**src/rtl/locker_access_scheduler.sv**
```systemverilog
// Round-robin scheduler sharing the takeaway-locker core among NREQ terminals.
// Sequences one core transaction at a time with a response timeout and a wrong-key lockout.
//
// state       | meaning
// ------------+-------------------------------------------------------------
// S_IDLE      | no transaction; picks the next requester round-robin
// S_ISSUE     | grant asserted; start pulse to the core if the opcode is valid
// S_WAIT_CORE | waiting for core_done, bounded by TIMEOUT cycles
// S_RELEASE   | done/err pulse to the owner; fail counter update
// S_LOCKOUT   | cabinet locked for LOCK_CYCLES cycles; requests ignored
module locker_access_scheduler #(
  parameter int NREQ        = 4,
  parameter int TIMEOUT     = 255,
  parameter int MAX_FAIL    = 3,
  parameter int LOCK_CYCLES = 1000
) (
  input  logic              clk,
  input  logic              reset,
  input  logic [NREQ-1:0]   req,
  input  logic [2*NREQ-1:0] op,
  input  logic [4*NREQ-1:0] key_in,
  input  logic              core_done,
  input  logic              core_ok,
  output logic [NREQ-1:0]   gnt,
  output logic [NREQ-1:0]   done,
  output logic [NREQ-1:0]   err,
  output logic [1:0]        core_func,
  output logic [3:0]        core_key,
  output logic              core_start,
  output logic              timeout_flag,
  output logic              lockout,
  output logic              busy,
  output logic [1:0]        owner
);

  typedef enum logic [2:0] {
    S_IDLE,
    S_ISSUE,
    S_WAIT_CORE,
    S_RELEASE,
    S_LOCKOUT
  } state_t;

  localparam logic [1:0]  OP_DEP    = 2'b01;
  localparam logic [1:0]  OP_RET    = 2'b10;
  localparam logic [2:0]  NREQ3     = 3'(NREQ);
  localparam logic [7:0]  TMO8      = 8'(TIMEOUT);
  localparam logic [2:0]  MAXF3     = 3'(MAX_FAIL);
  localparam logic [15:0] LOCK16    = 16'(LOCK_CYCLES - 1);
  localparam logic [1:0]  OWNER_RST = 2'(NREQ - 1);

  state_t      state_q, state_d;
  logic [1:0]  owner_q, owner_d;
  logic [1:0]  op_q, op_d;
  logic [3:0]  key_q, key_d;
  logic [7:0]  tmr_q, tmr_d;
  logic [15:0] lock_q, lock_d;
  logic [2:0]  fail_q, fail_d;
  logic        rec_err_q, rec_err_d;
  logic        rec_tmo_q, rec_tmo_d;
  logic        tflag_q, tflag_d;

  logic [3:0]  req_ext;
  logic [7:0]  op_ext;
  logic [15:0] key_ext;
  logic        pick_valid;
  logic [1:0]  pick_idx;
  logic [2:0]  cand;
  logic [2:0]  fail_nxt;
  logic        op_valid;
  logic        granted;
  logic [3:0]  owner_oh;

  // Terminal fields padded to the 4-terminal maximum so the 2-bit owner can index them.
  always_comb begin
    req_ext = '0;
    op_ext  = '0;
    key_ext = '0;
    req_ext[NREQ-1:0]   = req;
    op_ext[2*NREQ-1:0]  = op;
    key_ext[4*NREQ-1:0] = key_in;
  end

  // First requester searching upward from owner+1, wrapping modulo NREQ.
  always_comb begin
    pick_valid = 1'b0;
    pick_idx   = owner_q;
    cand       = '0;
    for (int i = 1; i <= NREQ; i++) begin
      cand = 3'(owner_q) + 3'(i);
      if (cand >= NREQ3) begin
        cand = cand - NREQ3;
      end
      if (!pick_valid && req_ext[cand[1:0]]) begin
        pick_valid = 1'b1;
        pick_idx   = cand[1:0];
      end
    end
  end

  assign op_valid = (op_q == OP_DEP) || (op_q == OP_RET);

  always_comb begin
    fail_nxt = fail_q;
    if ((op_q == OP_RET) && !rec_tmo_q) begin
      if (rec_err_q) begin
        fail_nxt = (fail_q == 3'd7) ? 3'd7 : fail_q + 3'd1;
      end else begin
        fail_nxt = '0;
      end
    end
  end

  always_comb begin
    state_d   = state_q;
    owner_d   = owner_q;
    op_d      = op_q;
    key_d     = key_q;
    tmr_d     = tmr_q;
    lock_d    = lock_q;
    fail_d    = fail_q;
    rec_err_d = rec_err_q;
    rec_tmo_d = rec_tmo_q;
    tflag_d   = tflag_q;
    case (state_q)
      S_IDLE: begin
        if (pick_valid) begin
          owner_d = pick_idx;
          op_d    = op_ext[{pick_idx, 1'b0} +: 2];
          key_d   = key_ext[{pick_idx, 2'b00} +: 4];
          state_d = S_ISSUE;
        end
      end
      S_ISSUE: begin
        rec_tmo_d = 1'b0;
        if (op_valid) begin
          rec_err_d = 1'b0;
          tmr_d     = 8'd1;
          state_d   = S_WAIT_CORE;
        end else begin
          rec_err_d = 1'b1;
          state_d   = S_RELEASE;
        end
      end
      S_WAIT_CORE: begin
        // A response arriving on the timeout cycle still counts as a response.
        if (core_done) begin
          rec_err_d = !core_ok;
          state_d   = S_RELEASE;
        end else if (tmr_q == TMO8) begin
          rec_err_d = 1'b1;
          rec_tmo_d = 1'b1;
          tflag_d   = 1'b1;
          state_d   = S_RELEASE;
        end else begin
          tmr_d = tmr_q + 8'd1;
        end
      end
      S_RELEASE: begin
        tmr_d = '0;
        if (fail_nxt >= MAXF3) begin
          fail_d  = '0;
          lock_d  = LOCK16;
          state_d = S_LOCKOUT;
        end else begin
          fail_d  = fail_nxt;
          state_d = S_IDLE;
        end
      end
      S_LOCKOUT: begin
        if (lock_q == 16'd0) begin
          state_d = S_IDLE;
        end else begin
          lock_d = lock_q - 16'd1;
        end
      end
      default: state_d = S_IDLE;
    endcase
  end

  always_ff @(posedge clk or posedge reset) begin
    if (reset) begin
      state_q   <= S_IDLE;
      owner_q   <= OWNER_RST;
      op_q      <= '0;
      key_q     <= '0;
      tmr_q     <= '0;
      lock_q    <= '0;
      fail_q    <= '0;
      rec_err_q <= 1'b0;
      rec_tmo_q <= 1'b0;
      tflag_q   <= 1'b0;
    end else begin
      state_q   <= state_d;
      owner_q   <= owner_d;
      op_q      <= op_d;
      key_q     <= key_d;
      tmr_q     <= tmr_d;
      lock_q    <= lock_d;
      fail_q    <= fail_d;
      rec_err_q <= rec_err_d;
      rec_tmo_q <= rec_tmo_d;
      tflag_q   <= tflag_d;
    end
  end

  assign granted  = (state_q == S_ISSUE) || (state_q == S_WAIT_CORE) || (state_q == S_RELEASE);
  assign owner_oh = 4'b0001 << owner_q;

  // Invalid opcodes are never presented to the core.
  assign gnt          = granted ? owner_oh[NREQ-1:0] : '0;
  assign done         = (state_q == S_RELEASE) ? owner_oh[NREQ-1:0] : '0;
  assign err          = ((state_q == S_RELEASE) && rec_err_q) ? owner_oh[NREQ-1:0] : '0;
  assign core_func    = (granted && op_valid) ? op_q : 2'b00;
  assign core_key     = (granted && op_valid) ? key_q : 4'b0000;
  assign core_start   = (state_q == S_ISSUE) && op_valid;
  assign timeout_flag = tflag_q;
  assign lockout      = (state_q == S_LOCKOUT);
  assign busy         = (state_q != S_IDLE);
  assign owner        = owner_q;

endmodule
```
**config.mk**
```make
export PLATFORM = asap7
export DESIGN_NAME = locker_access_scheduler
export DESIGN_NICKNAME = d
export VERILOG_FILES = /design/src/rtl/locker_access_scheduler.sv
export SDC_FILE = /design/constraint.sdc
export NUM_CORES = 1
export LEC_CHECK = 0
export ABC_AREA = 1
export BUFFER_PORTS_ARGS = -buffer_cell BUFx4_ASAP7_75t_R
export CAP_MARGIN = 20
export CORE_MARGIN = 1.5
export CORE_UTILIZATION = 35
export CORNER = BC
export CTS_CLUSTER_SIZE = 40
export DETAILED_ROUTE_END_ITERATION = 12
export PLACE_DENSITY_LB_ADDON = 0.05
export SLEW_MARGIN = 40
export SYNTH_ARGS = -nofsm -noshare
export SYNTH_HDL_FRONTEND = slang
export SYNTH_SLANG_ARGS = --single-unit
```
**constraint.sdc**
```tcl
# times in ps, capacitances in fF
create_clock -name clk -period 340 [get_ports clk]
set_clock_uncertainty 5 [all_clocks]
set_input_delay 0 -clock clk [delete_from_list [all_inputs] [get_ports clk]]
set_output_delay 0 -clock clk [all_outputs]
set_load 0.5 [all_outputs]
```
==> results.yml, run 1 <==
status:
  status: "finished, violations left"
  violations: "negative hold slack"
cells_and_area:
  fin_cells: 611
  fin_nets: 556
  area_growth_pct: 27.1
  fillers: 761
  final_cell_mix: "60 x BUFx4, 59 x INVx1, 56 x NAND2x1"
  drive_above_1_share: 0.322
  layout_commonest_cell: "BUFx4"
  diodes: 0
yosys:
  synth_seq_area_share: 0.312
  synthCells: 387
  synth_top_area_frac: 0.312
  async_reset_ff_frac: 1.00
  syn-cell-area_um2: 48.5
  synth_top_area_cell: "DFFASRHQNx1"
  yosys_warnings: 1
  synthTopCellsByArea: "DFFASRHQNx1 31%, NAND2x1 10%, OAI21x1 8.9%"
  synth_ff_type: "DFFASRHQNx1"
  synth.distinct_cells: 39
  synth_seq_cells: 40
  syn_area_per_cell_um2: 0.125
clocking:
  cts_buffers: 5
  cts_sinks: 40
  clkSlewWorstSetupHoldPaths_ps: 18
  clock_tree.root_cell: "BUFx4"
  cts_max_level: 2
  clk_path_buf_depth: 2
  clk_latency_ps: 43
  cts_tree: "done"
critical_path:
  crit_type: "register to register"
  cp.arrival_ps: 336
  path_common_cell: "NAND2x1"
  crit_path_top_delay_cell: "DFFASRHQNx1"
  cpPeakStageDelay_ps: 71
  start_kind: "register"
  end_kind: "register"
  required_ps: 366
  crit_fanout: 15
  path_cells: "XOR2x2, INVx2, NAND2x1, NAND2x1, OAI21x1, NAND2x2, INVx1, NAND2x1, AOI21x1, BUFx2, AOI21x1, BUFx2"
detailed_routing:
  drc: 0
  drt-total-wl_um: 969
  routedWlPerCell_um: 1.59
  ant_nets: 0
  vias: 3478
  vias_per_cell: 5.69
  dr.pass1.iters: 2
  drt_iter0_drc: 26
placement:
  gp_congestion: 0.503
  placed_cells: 560
  dpl.hpwl_um: 779
  io_buffer_count: 55
timing:
  min_period_ps: 310
  drv_slew: 0
  fin_crit_sh: 0.911
  rsz0062_at_grt: "false"
  whs_ps: -1.37
  tightestPinTransition_ps: 163
  tns_ps: 0
  hold_viol: 13
  max_slew_margin: 0.490
  setup_viol: 0
  max_freq_mhz: 3230
die:
  core.rowCount: 43
  ioPinCount: 56
  core_area_um2: 136
  die_area_um2: 218
  die_h_um: 14.8
  fp.dieW_um: 14.8
  start_util: 0.357
flow_run:
  maxCapViolCount: 0
grt:
  overflow: 0
  grt_pass1_vias: 3495
  gr-usage-all-layers: 0.0580
  grt_pass1_wl_mm: 1.65
  grt_max_degree: 26
hold_path:
  hold_path.class: "input port to async pin"
power:
  pwr_density_cell_nw_per_um2: 25500
  power.leakage_nw: 34.4
  irDropWorstVdd_mv: 5.27
sequential cells by signal, summed over array words and instances (netlist names):
name          cells
owner             2
fail_q            2
key_q             4
rec_tmo_q         1
state_q           3
tmr_q             8
rec_err_q         1
op_q              2
lock_q           16
timeout_flag      1
cells in the mapped netlist, types with 3 or more instances:
master	instances
INVx1	59
OAI22x1	7
AND3x1	25
NAND2x2	4
XOR2x2	6
DFFASRHQNx1	40
NOR2x2	4
BUFx2	5
NAND3x1	7
NOR3x1	3
INVx2	4
AOI22x1	3
NAND2x1	56
AOI21x1	28
AND2x2	23
XNOR2x2	3
AO21x1	14
NOR2x1	27
OA21x2	5
OAI21x1	37
BUFx6f	3
report_power, final:
part / total [mW] / switching, mW / internal [mW]
clock network: 0.150 / 0.0617 / 0.0879
logic: 1.13 / 0.637 / 0.494
registers: 0.295 / 0.0680 / 0.227
total: 1.58 / 0.767 / 0.808
path summary, 6_finish.rpt:
check                           startpoint   endpoint  slack (ps)  cells past startpoint
max in group asynchronous            reset  lock_q[9]         258                      3
min in group clk                 core_done  rec_tmo_q           3                      5
worst min register to register    tmr_q[7]   tmr_q[7]          34                      1
worst max-delay path              owner[1]   key_q[2]          30                     12
worst max register to register    owner[1]   key_q[2]          30                     12
worst min-delay path                 reset  lock_q[3]          -1                      2
routing by layer:
layer	track usage	wire, um	vias to the layer above
M4	0.0182	50	29
M7	0	0	-
M2	0.125	395	1872
M5	0.0155	27	0
M6	0	0	0
M1	-	-	1481
M3	0.123	496	96
per-stage QoR:
| step | cell area, um2 | setup slack (ps) | power (mW) | utilization |
|---|---|---|---|---|
| 2_1_floorplan | 50.2 | 90.5 | 1.22 | - |
| 3_3_place_gp | 57.3 | 46.5 | 1.35 | 0.421 |
| 3_5_place_dp | 57.3 | 41.6 | 1.35 | 0.421 |
| 4_1_cts | 61.5 | 13.7 | 1.58 | 0.452 |
| 5_1_grt | 61.7 | 15.2 | 1.66 | 0.454 |
| 6_report | 61.7 | 30.1 | 1.58 | 0.454 |
timing repair:
item	CTS	global route
setup buffers	0	2
hold buffers	41	0
endpoints found under the hold margin	10	0
endpoints found under the setup margin	0	3
resized for setup	0	0
critical path: cells and delay by family (launching register included):
family	cells	cell delay (ps)
buf+inv	4	62
flops	1	71
simple gates	4	80
compound gates	3	36
xor+xnor	1	37
area by class of cell:
type | count | area (um2) | area share
clock buffer | 8 | 1.15 | 0.0187
sequential | 40 | 15.2 | 0.246
inverter | 65 | 2.97 | 0.0482
timing repair buffer | 103 | 9.33 | 0.151
tie | 40 | 1.75 | 0.0284
tap | 86 | 2.51 | 0.0406
multi-input combinational | 269 | 28.8 | 0.467
kinds of logic (layout without fill, tap and decap cells):
group | count (synthesis) | after routing | share of synthesized area
simple gates | 159 | 159 | 0.322
compound gates | 101 | 101 | 0.242
buf+inv | 77 | 176 | 0.0928
flops | 40 | 40 | 0.312
xor+xnor | 9 | 9 | 0.0297
other cells | 1 | 40 | 0.000901
No activity file was read; power rests on OpenSTA's default activity.
==> run 2: changes to the inputs <==
Settings changed: CORE_ASPECT_RATIO set to 1.75.
==> run 2 against run 1 <==
Net effect: utilization is 0.64 points higher; clock power is 17% lower; via count is 5.1% higher; non-clock buffer count is 5 higher; combinational power hardly changed; the run now ends clean; die area is 1.3% higher; largest power group unchanged; flip-flop and latch count stayed put.
==> results.yml, run 2 (synthesis results as in run 1) <==
detailed_routing:
  vias_per_cell: 5.68
  routedWlPerCell_um: 1.62
  drt-total-wl_mm: 1.04
  dr.pass1.iters: 3
  ant_nets: 0
  drt_iter0_drc: 62
  vias: 3656
  drc: 0
critical_path:
  rr_worst_depth: 13
  end_kind: "register"
  cp.arrival_ps: 338
  crit_fanout: 15
  required_ps: 365
  cp_num_cells: 13
  path_cells: "BUFx3, XOR2x2, INVx2, NAND2x1, NAND2x1, OAI21x1, NAND2x2, INVx1, NAND2x1, AOI21x1, BUFx2, AOI21x1, BUFx2"
  cpPeakStageDelay_ps: 55
  start_kind: "register"
  crit_type: "register to register"
  crit_path_top_delay_cell: "DFFASRHQNx1"
  crit_buf_inv: 5
  cp_top_family: "buffers and inverters"
  path_common_cell: "NAND2x1"
grt:
  overflow: 0
  grt_max_degree: 29
  gr-usage-all-layers: 0.0605
  grt_pass1_vias: 3630
  grt_pass1_wl_mm: 1.72
timing:
  rsz0062_at_grt: "false"
  hold_viol: 0
  whs_ps: 0.434
  tightestPinTransition_ps: 108
  min_period_ps: 313
  drv_slew: 0
  max_slew_margin: 0.662
  tns_ps: 0
  setup_viol: 0
  max_freq_mhz: 3200
  fin_crit_sh: 0.920
clocking:
  clock_tree.root_cell: "BUFx4"
  clk_path_buf_depth: 2
  clkSlewWorstSetupHoldPaths_ps: 18
  cts_max_level: 2
  post_cts_resized: 0
  clk_latency_ps: 43
  cts_sinks: 40
  cts_buffers: 5
  cts_tree: "done"
die:
  core.rowCount: 57
  die_h_um: 18.6
  core_area_um2: 136
  start_util: 0.356
  ioPinCount: 56
  die_area_um2: 221
  fp.dieW_um: 11.9
hold_path:
  hold_path.class: "input port to register"
  hold_depth: 6
placement:
  placed_cells: 589
  gp_congestion: 0.503
  io_buffer_count: 55
  dpl.hpwl_um: 838
cells_and_area:
  fin_util: 0.460
  final_cell_mix: "60 x BUFx4, 59 x INVx1, 56 x NAND2x1"
  largest_register: "lock_q"
  area_growth_pct: 29.2
  diodes: 0
  top_regs: "lock_q (16), tmr_q (8), key_q (4)"
  largest_reg_flops: 16
  layout_commonest_cell: "BUFx4"
  fin_cells: 644
  fin_nets: 561
  drive_above_1_share: 0.328
power:
  power.leakage_nw: 34.4
  irDropWorstVdd_mv: 4.74
  pwr_density_cell_nw_per_um2: 24900
  power_mw: 1.56
flow_run:
  maxCapViolCount: 0
status:
  status: "completed"
[run 2: changes by cell type in the layout (fill, tap and decap cells not counted)]
cell    delta
BUFx6f     +1
BUFx2      +5
INVx3      +1
BUFx12     -1
BUFx8      -1
[run 2: path summary, 6_finish.rpt]
kind                          start         to  slack, ps
min reg2reg                tmr_q[7]   tmr_q[7]         34
max reg2reg                owner[0]    op_q[0]         27
min                         core_ok  rec_err_q        0.4
max in group asynchronous     reset  rec_tmo_q        278
max                        owner[0]    op_q[0]         27
min in group asynchronous     reset  lock_q[7]         10
[run 2: cell type report]
class	instances	area [um2]
sequential	40	15.2
tie	40	1.75
fill	782	73.6
clock inverter	1	0.0729
inverter	65	2.97
timing repair buffer	108	9.77
clock buffer	7	0.816
multi-input combinational	269	28.8
tap	114	3.32
[run 2: metal layers]
layer  wire (um)  GRT usage
M2           343      0.110
M4            55     0.0162
M3           613      0.145
M5            30     0.0177
M7             0          0
M6             0          0
[run 2: worst register-to-register path, delay by kind of cell, from the launching register on]
family | cells | stage delay, ps
XOR/XNOR | 1 | 30
flip-flops | 1 | 55
AND/OR/NAND/NOR | 4 | 82
buffers and inverters | 5 | 91
AO/OA/AOI/OAI | 3 | 39
[run 2: stage by stage]
step / cell area [um2] / worst slack (ps)
2_1_floorplan: 50.2 / 90.5
3_3_place_gp: 58.2 / 59.1
3_5_place_dp: 58.2 / 56.9
4_1_cts: 62.1 / 28.6
5_1_grt: 62.7 / 16.6
6_report: 62.7 / 27.2
[run 2: power by group]
part / leakage, nW / switching [mW] / internal, mW
Clock: 0.701 / 0.0644 / 0.0604
Sequential: 4.39 / 0.0704 / 0.226
Combinational: 29.3 / 0.650 / 0.491
Total: 34.4 / 0.785 / 0.778
[run 2: timing repair]
action                    CTS  global route
setup buffers               0             0
hold endpoints to repair   10            27
hold buffers               41             4
==> run 3: changes to the inputs <==
Settings changed: ABC_AREA 1 to unset, CTS_CLUSTER_DIAMETER set to 40.
==> run 3 against run 2 <==
Net effect: maximum frequency is 21% higher; wire length is 16% lower; largest cell class unchanged; via count is 17% lower; sequential share of layout area is 5.8 points higher; setup slack better by 55 ps.
==> results.yml, run 3 <==
cells_and_area:
  final_cell_area_um2: 50.6
  layout_commonest_cell: "BUFx4"
  fin_nets: 442
  drive_above_1_share: 0.375
  multiInputGateArea_um2: 20.8
  largest_reg_flops: 16
  final_cell_mix: "60 x BUFx4, 40 x DFFASRHQNx1, 40 x TIEHIx1"
  top_regs: "lock_q (16), tmr_q (8), key_q (4)"
  fillers: 631
  largest_register: "lock_q"
  fin_cells: 513
  fin_util: 0.463
  diodes: 0
  register_area_um2: 15.2
  area_growth_pct: 29.6
clocking:
  clk_path_buf_depth: 2
  cts_sinks: 40
  cts_max_level: 2
  cts_tree: "done"
  clk_latency_ps: 43
  post_cts_resized: 0
  clkSlewWorstSetupHoldPaths_ps: 18
  cts_buffers: 5
  clock_tree.root_cell: "BUFx4"
die:
  core.rowCount: 51
  die_h_um: 17.0
  core_area_um2: 109
  start_util: 0.357
  fp.dieW_um: 11.0
  die_area_um2: 186
  ioPinCount: 56
yosys:
  yosys_warnings: 1
  synth_ff_type: "DFFASRHQNx1"
  synth_seq_area_share: 0.389
  synth_commonest_cells: "40 x DFFASRHQNx1, 39 x INVx1, 31 x AND2x2"
  synthTopCellsByArea: "DFFASRHQNx1 39%, AND2x2 7.0%, AO21x1 6.1%"
  synth_most_common_cell: "DFFASRHQNx1"
  syn-cell-area_um2: 39.0
  async_reset_ff_frac: 1.00
  syn_area_per_cell_um2: 0.130
  synth_seq_cells: 40
  synth.distinct_cells: 35
  synth_top_area_frac: 0.389
  synthCells: 300
  synth_top_area_cell: "DFFASRHQNx1"
detailed_routing:
  m3_length_um: 514
  vias: 3035
  dr.pass1.iters: 3
  wl_m4_um: 56
  drt_iter0_drc: 61
  drc: 0
  m2_length_um: 281
  routedWlPerCell_um: 1.71
  drt-total-wl_um: 876
  vias_per_cell: 5.92
  ant_nets: 0
critical_path:
  path_cells: "INVx2, AO22x1, AOI221x1, AND2x2, OR4x1, OA211x2"
  r2r_end: "key_q[3]"
  required_ps: 374
  cp.arrival_ps: 292
  crit_fanout: 14
  cp_top_family: "compound AO/OA/AOI/OAI gates"
  crit_buf_inv: 1
  cpPeakStageDelay_ps: 76
  crit_type: "register to register"
  start_kind: "register"
  timing.rr.start: "owner[1]"
  reg2reg_slack_ps: 82
  rr_worst_depth: 6
  crit_path_top_delay_cell: "DFFASRHQNx1"
  end_kind: "register"
timing:
  min_period_ps: 258
  setup_viol: 0
  rsz0062_at_grt: "false"
  max_slew_margin: 0.542
  tightestPinTransition_ps: 147
  hold_viol: 0
  max_freq_mhz: 3880
  fin_crit_sh: 0.758
  tns_ps: 0
  drv_slew: 0
power:
  irDropWorstVdd_mv: 3.68
  pwr_density_cell_nw_per_um2: 21100
  power.leakage_nw: 26.6
  power_mw: 1.07
grt:
  grt_pass1_wl_mm: 1.40
  gr-usage-all-layers: 0.0581
  overflow: 0
  grt_pass1_vias: 2971
  grt_max_degree: 24
placement:
  io_buffer_count: 55
  dpl.hpwl_um: 689
  place_area_um2: 48.3
  gp_congestion: 0.513
  placed_cells: 486
status:
  status: "completed"
flow_run:
  maxCapViolCount: 0
hold_path:
  hold_path.class: "input port to async pin"
-- run 3: logic make-up (layout without fill, tap and decap cells) --
family / after synthesis / count (layout) / synth area share
XOR/XNOR: 5 / 5 / 0.0206
AND/OR/NAND/NOR: 126 / 126 / 0.302
flip-flops: 40 / 40 / 0.389
AO/OA/AOI/OAI: 75 / 75 / 0.212
buffers and inverters: 53 / 125 / 0.0759
other: 1 / 40 / 0.00112
-- run 3: tightest hold or removal path, stage by stage --
cell   delay (ps)
BUFx2          10
BUFx4          17
INVx1          51
-- run 3: through the flow --
step | setup WS (ps) | hold slack, ps
2_1_floorplan | 122 | 7.63
3_3_place_gp | 84.1 | 30.0
3_5_place_dp | 82.6 | 29.7
4_1_cts | 80.5 | 0.717
5_1_grt | 71.1 | 0.257
6_report | 82.3 | 1.38
-- run 3: where the power goes --
part / internal, mW / switching [mW]
Combinational: 0.341 / 0.280
Clock: 0.0560 / 0.0589
Sequential: 0.238 / 0.0913
-- run 3: routing by layer --
layer	up-vias	track usage	share of wire
M1	1214	-	-
M2	1691	0.0944	0.32
M3	105	0.144	0.59
M4	25	0.0213	0.064
M5	0	0.0182	0.029
M6	0	0	0
M7	-	0	0
-- run 3: area by class of cell --
class / instances / area share
Tie cell: 40 / 0.0346
Inverter: 42 / 0.0381
Tap cell: 102 / 0.0588
Clock buffer: 8 / 0.0164
Multi-Input combinational cell: 206 / 0.412
Sequential cell: 40 / 0.300
Timing Repair Buffer: 75 / 0.140
-- run 3: how the worst max path moves through the flow --
stage,to,slack (ps),startpoint,cells past startpoint
6_report,key_q[3],82,owner[1],6
5_1_grt,op_q[1],71,owner[1],6
4_1_cts,op_q[1],80,owner[1],6
3_5_place_dp,op_q[1],83,owner[1],6
3_3_place_gp,op_q[1],84,owner[1],6
2_1_floorplan,lock_q[12],122,lock_q[0],6
-- run 3: timing repair --
action | in CTS | in global routing
setup buffers | 0 | 0
hold buffers | 19 | 0
hold endpoints to repair | 30 | 0
endpoints found under the setup margin | 0 | 0
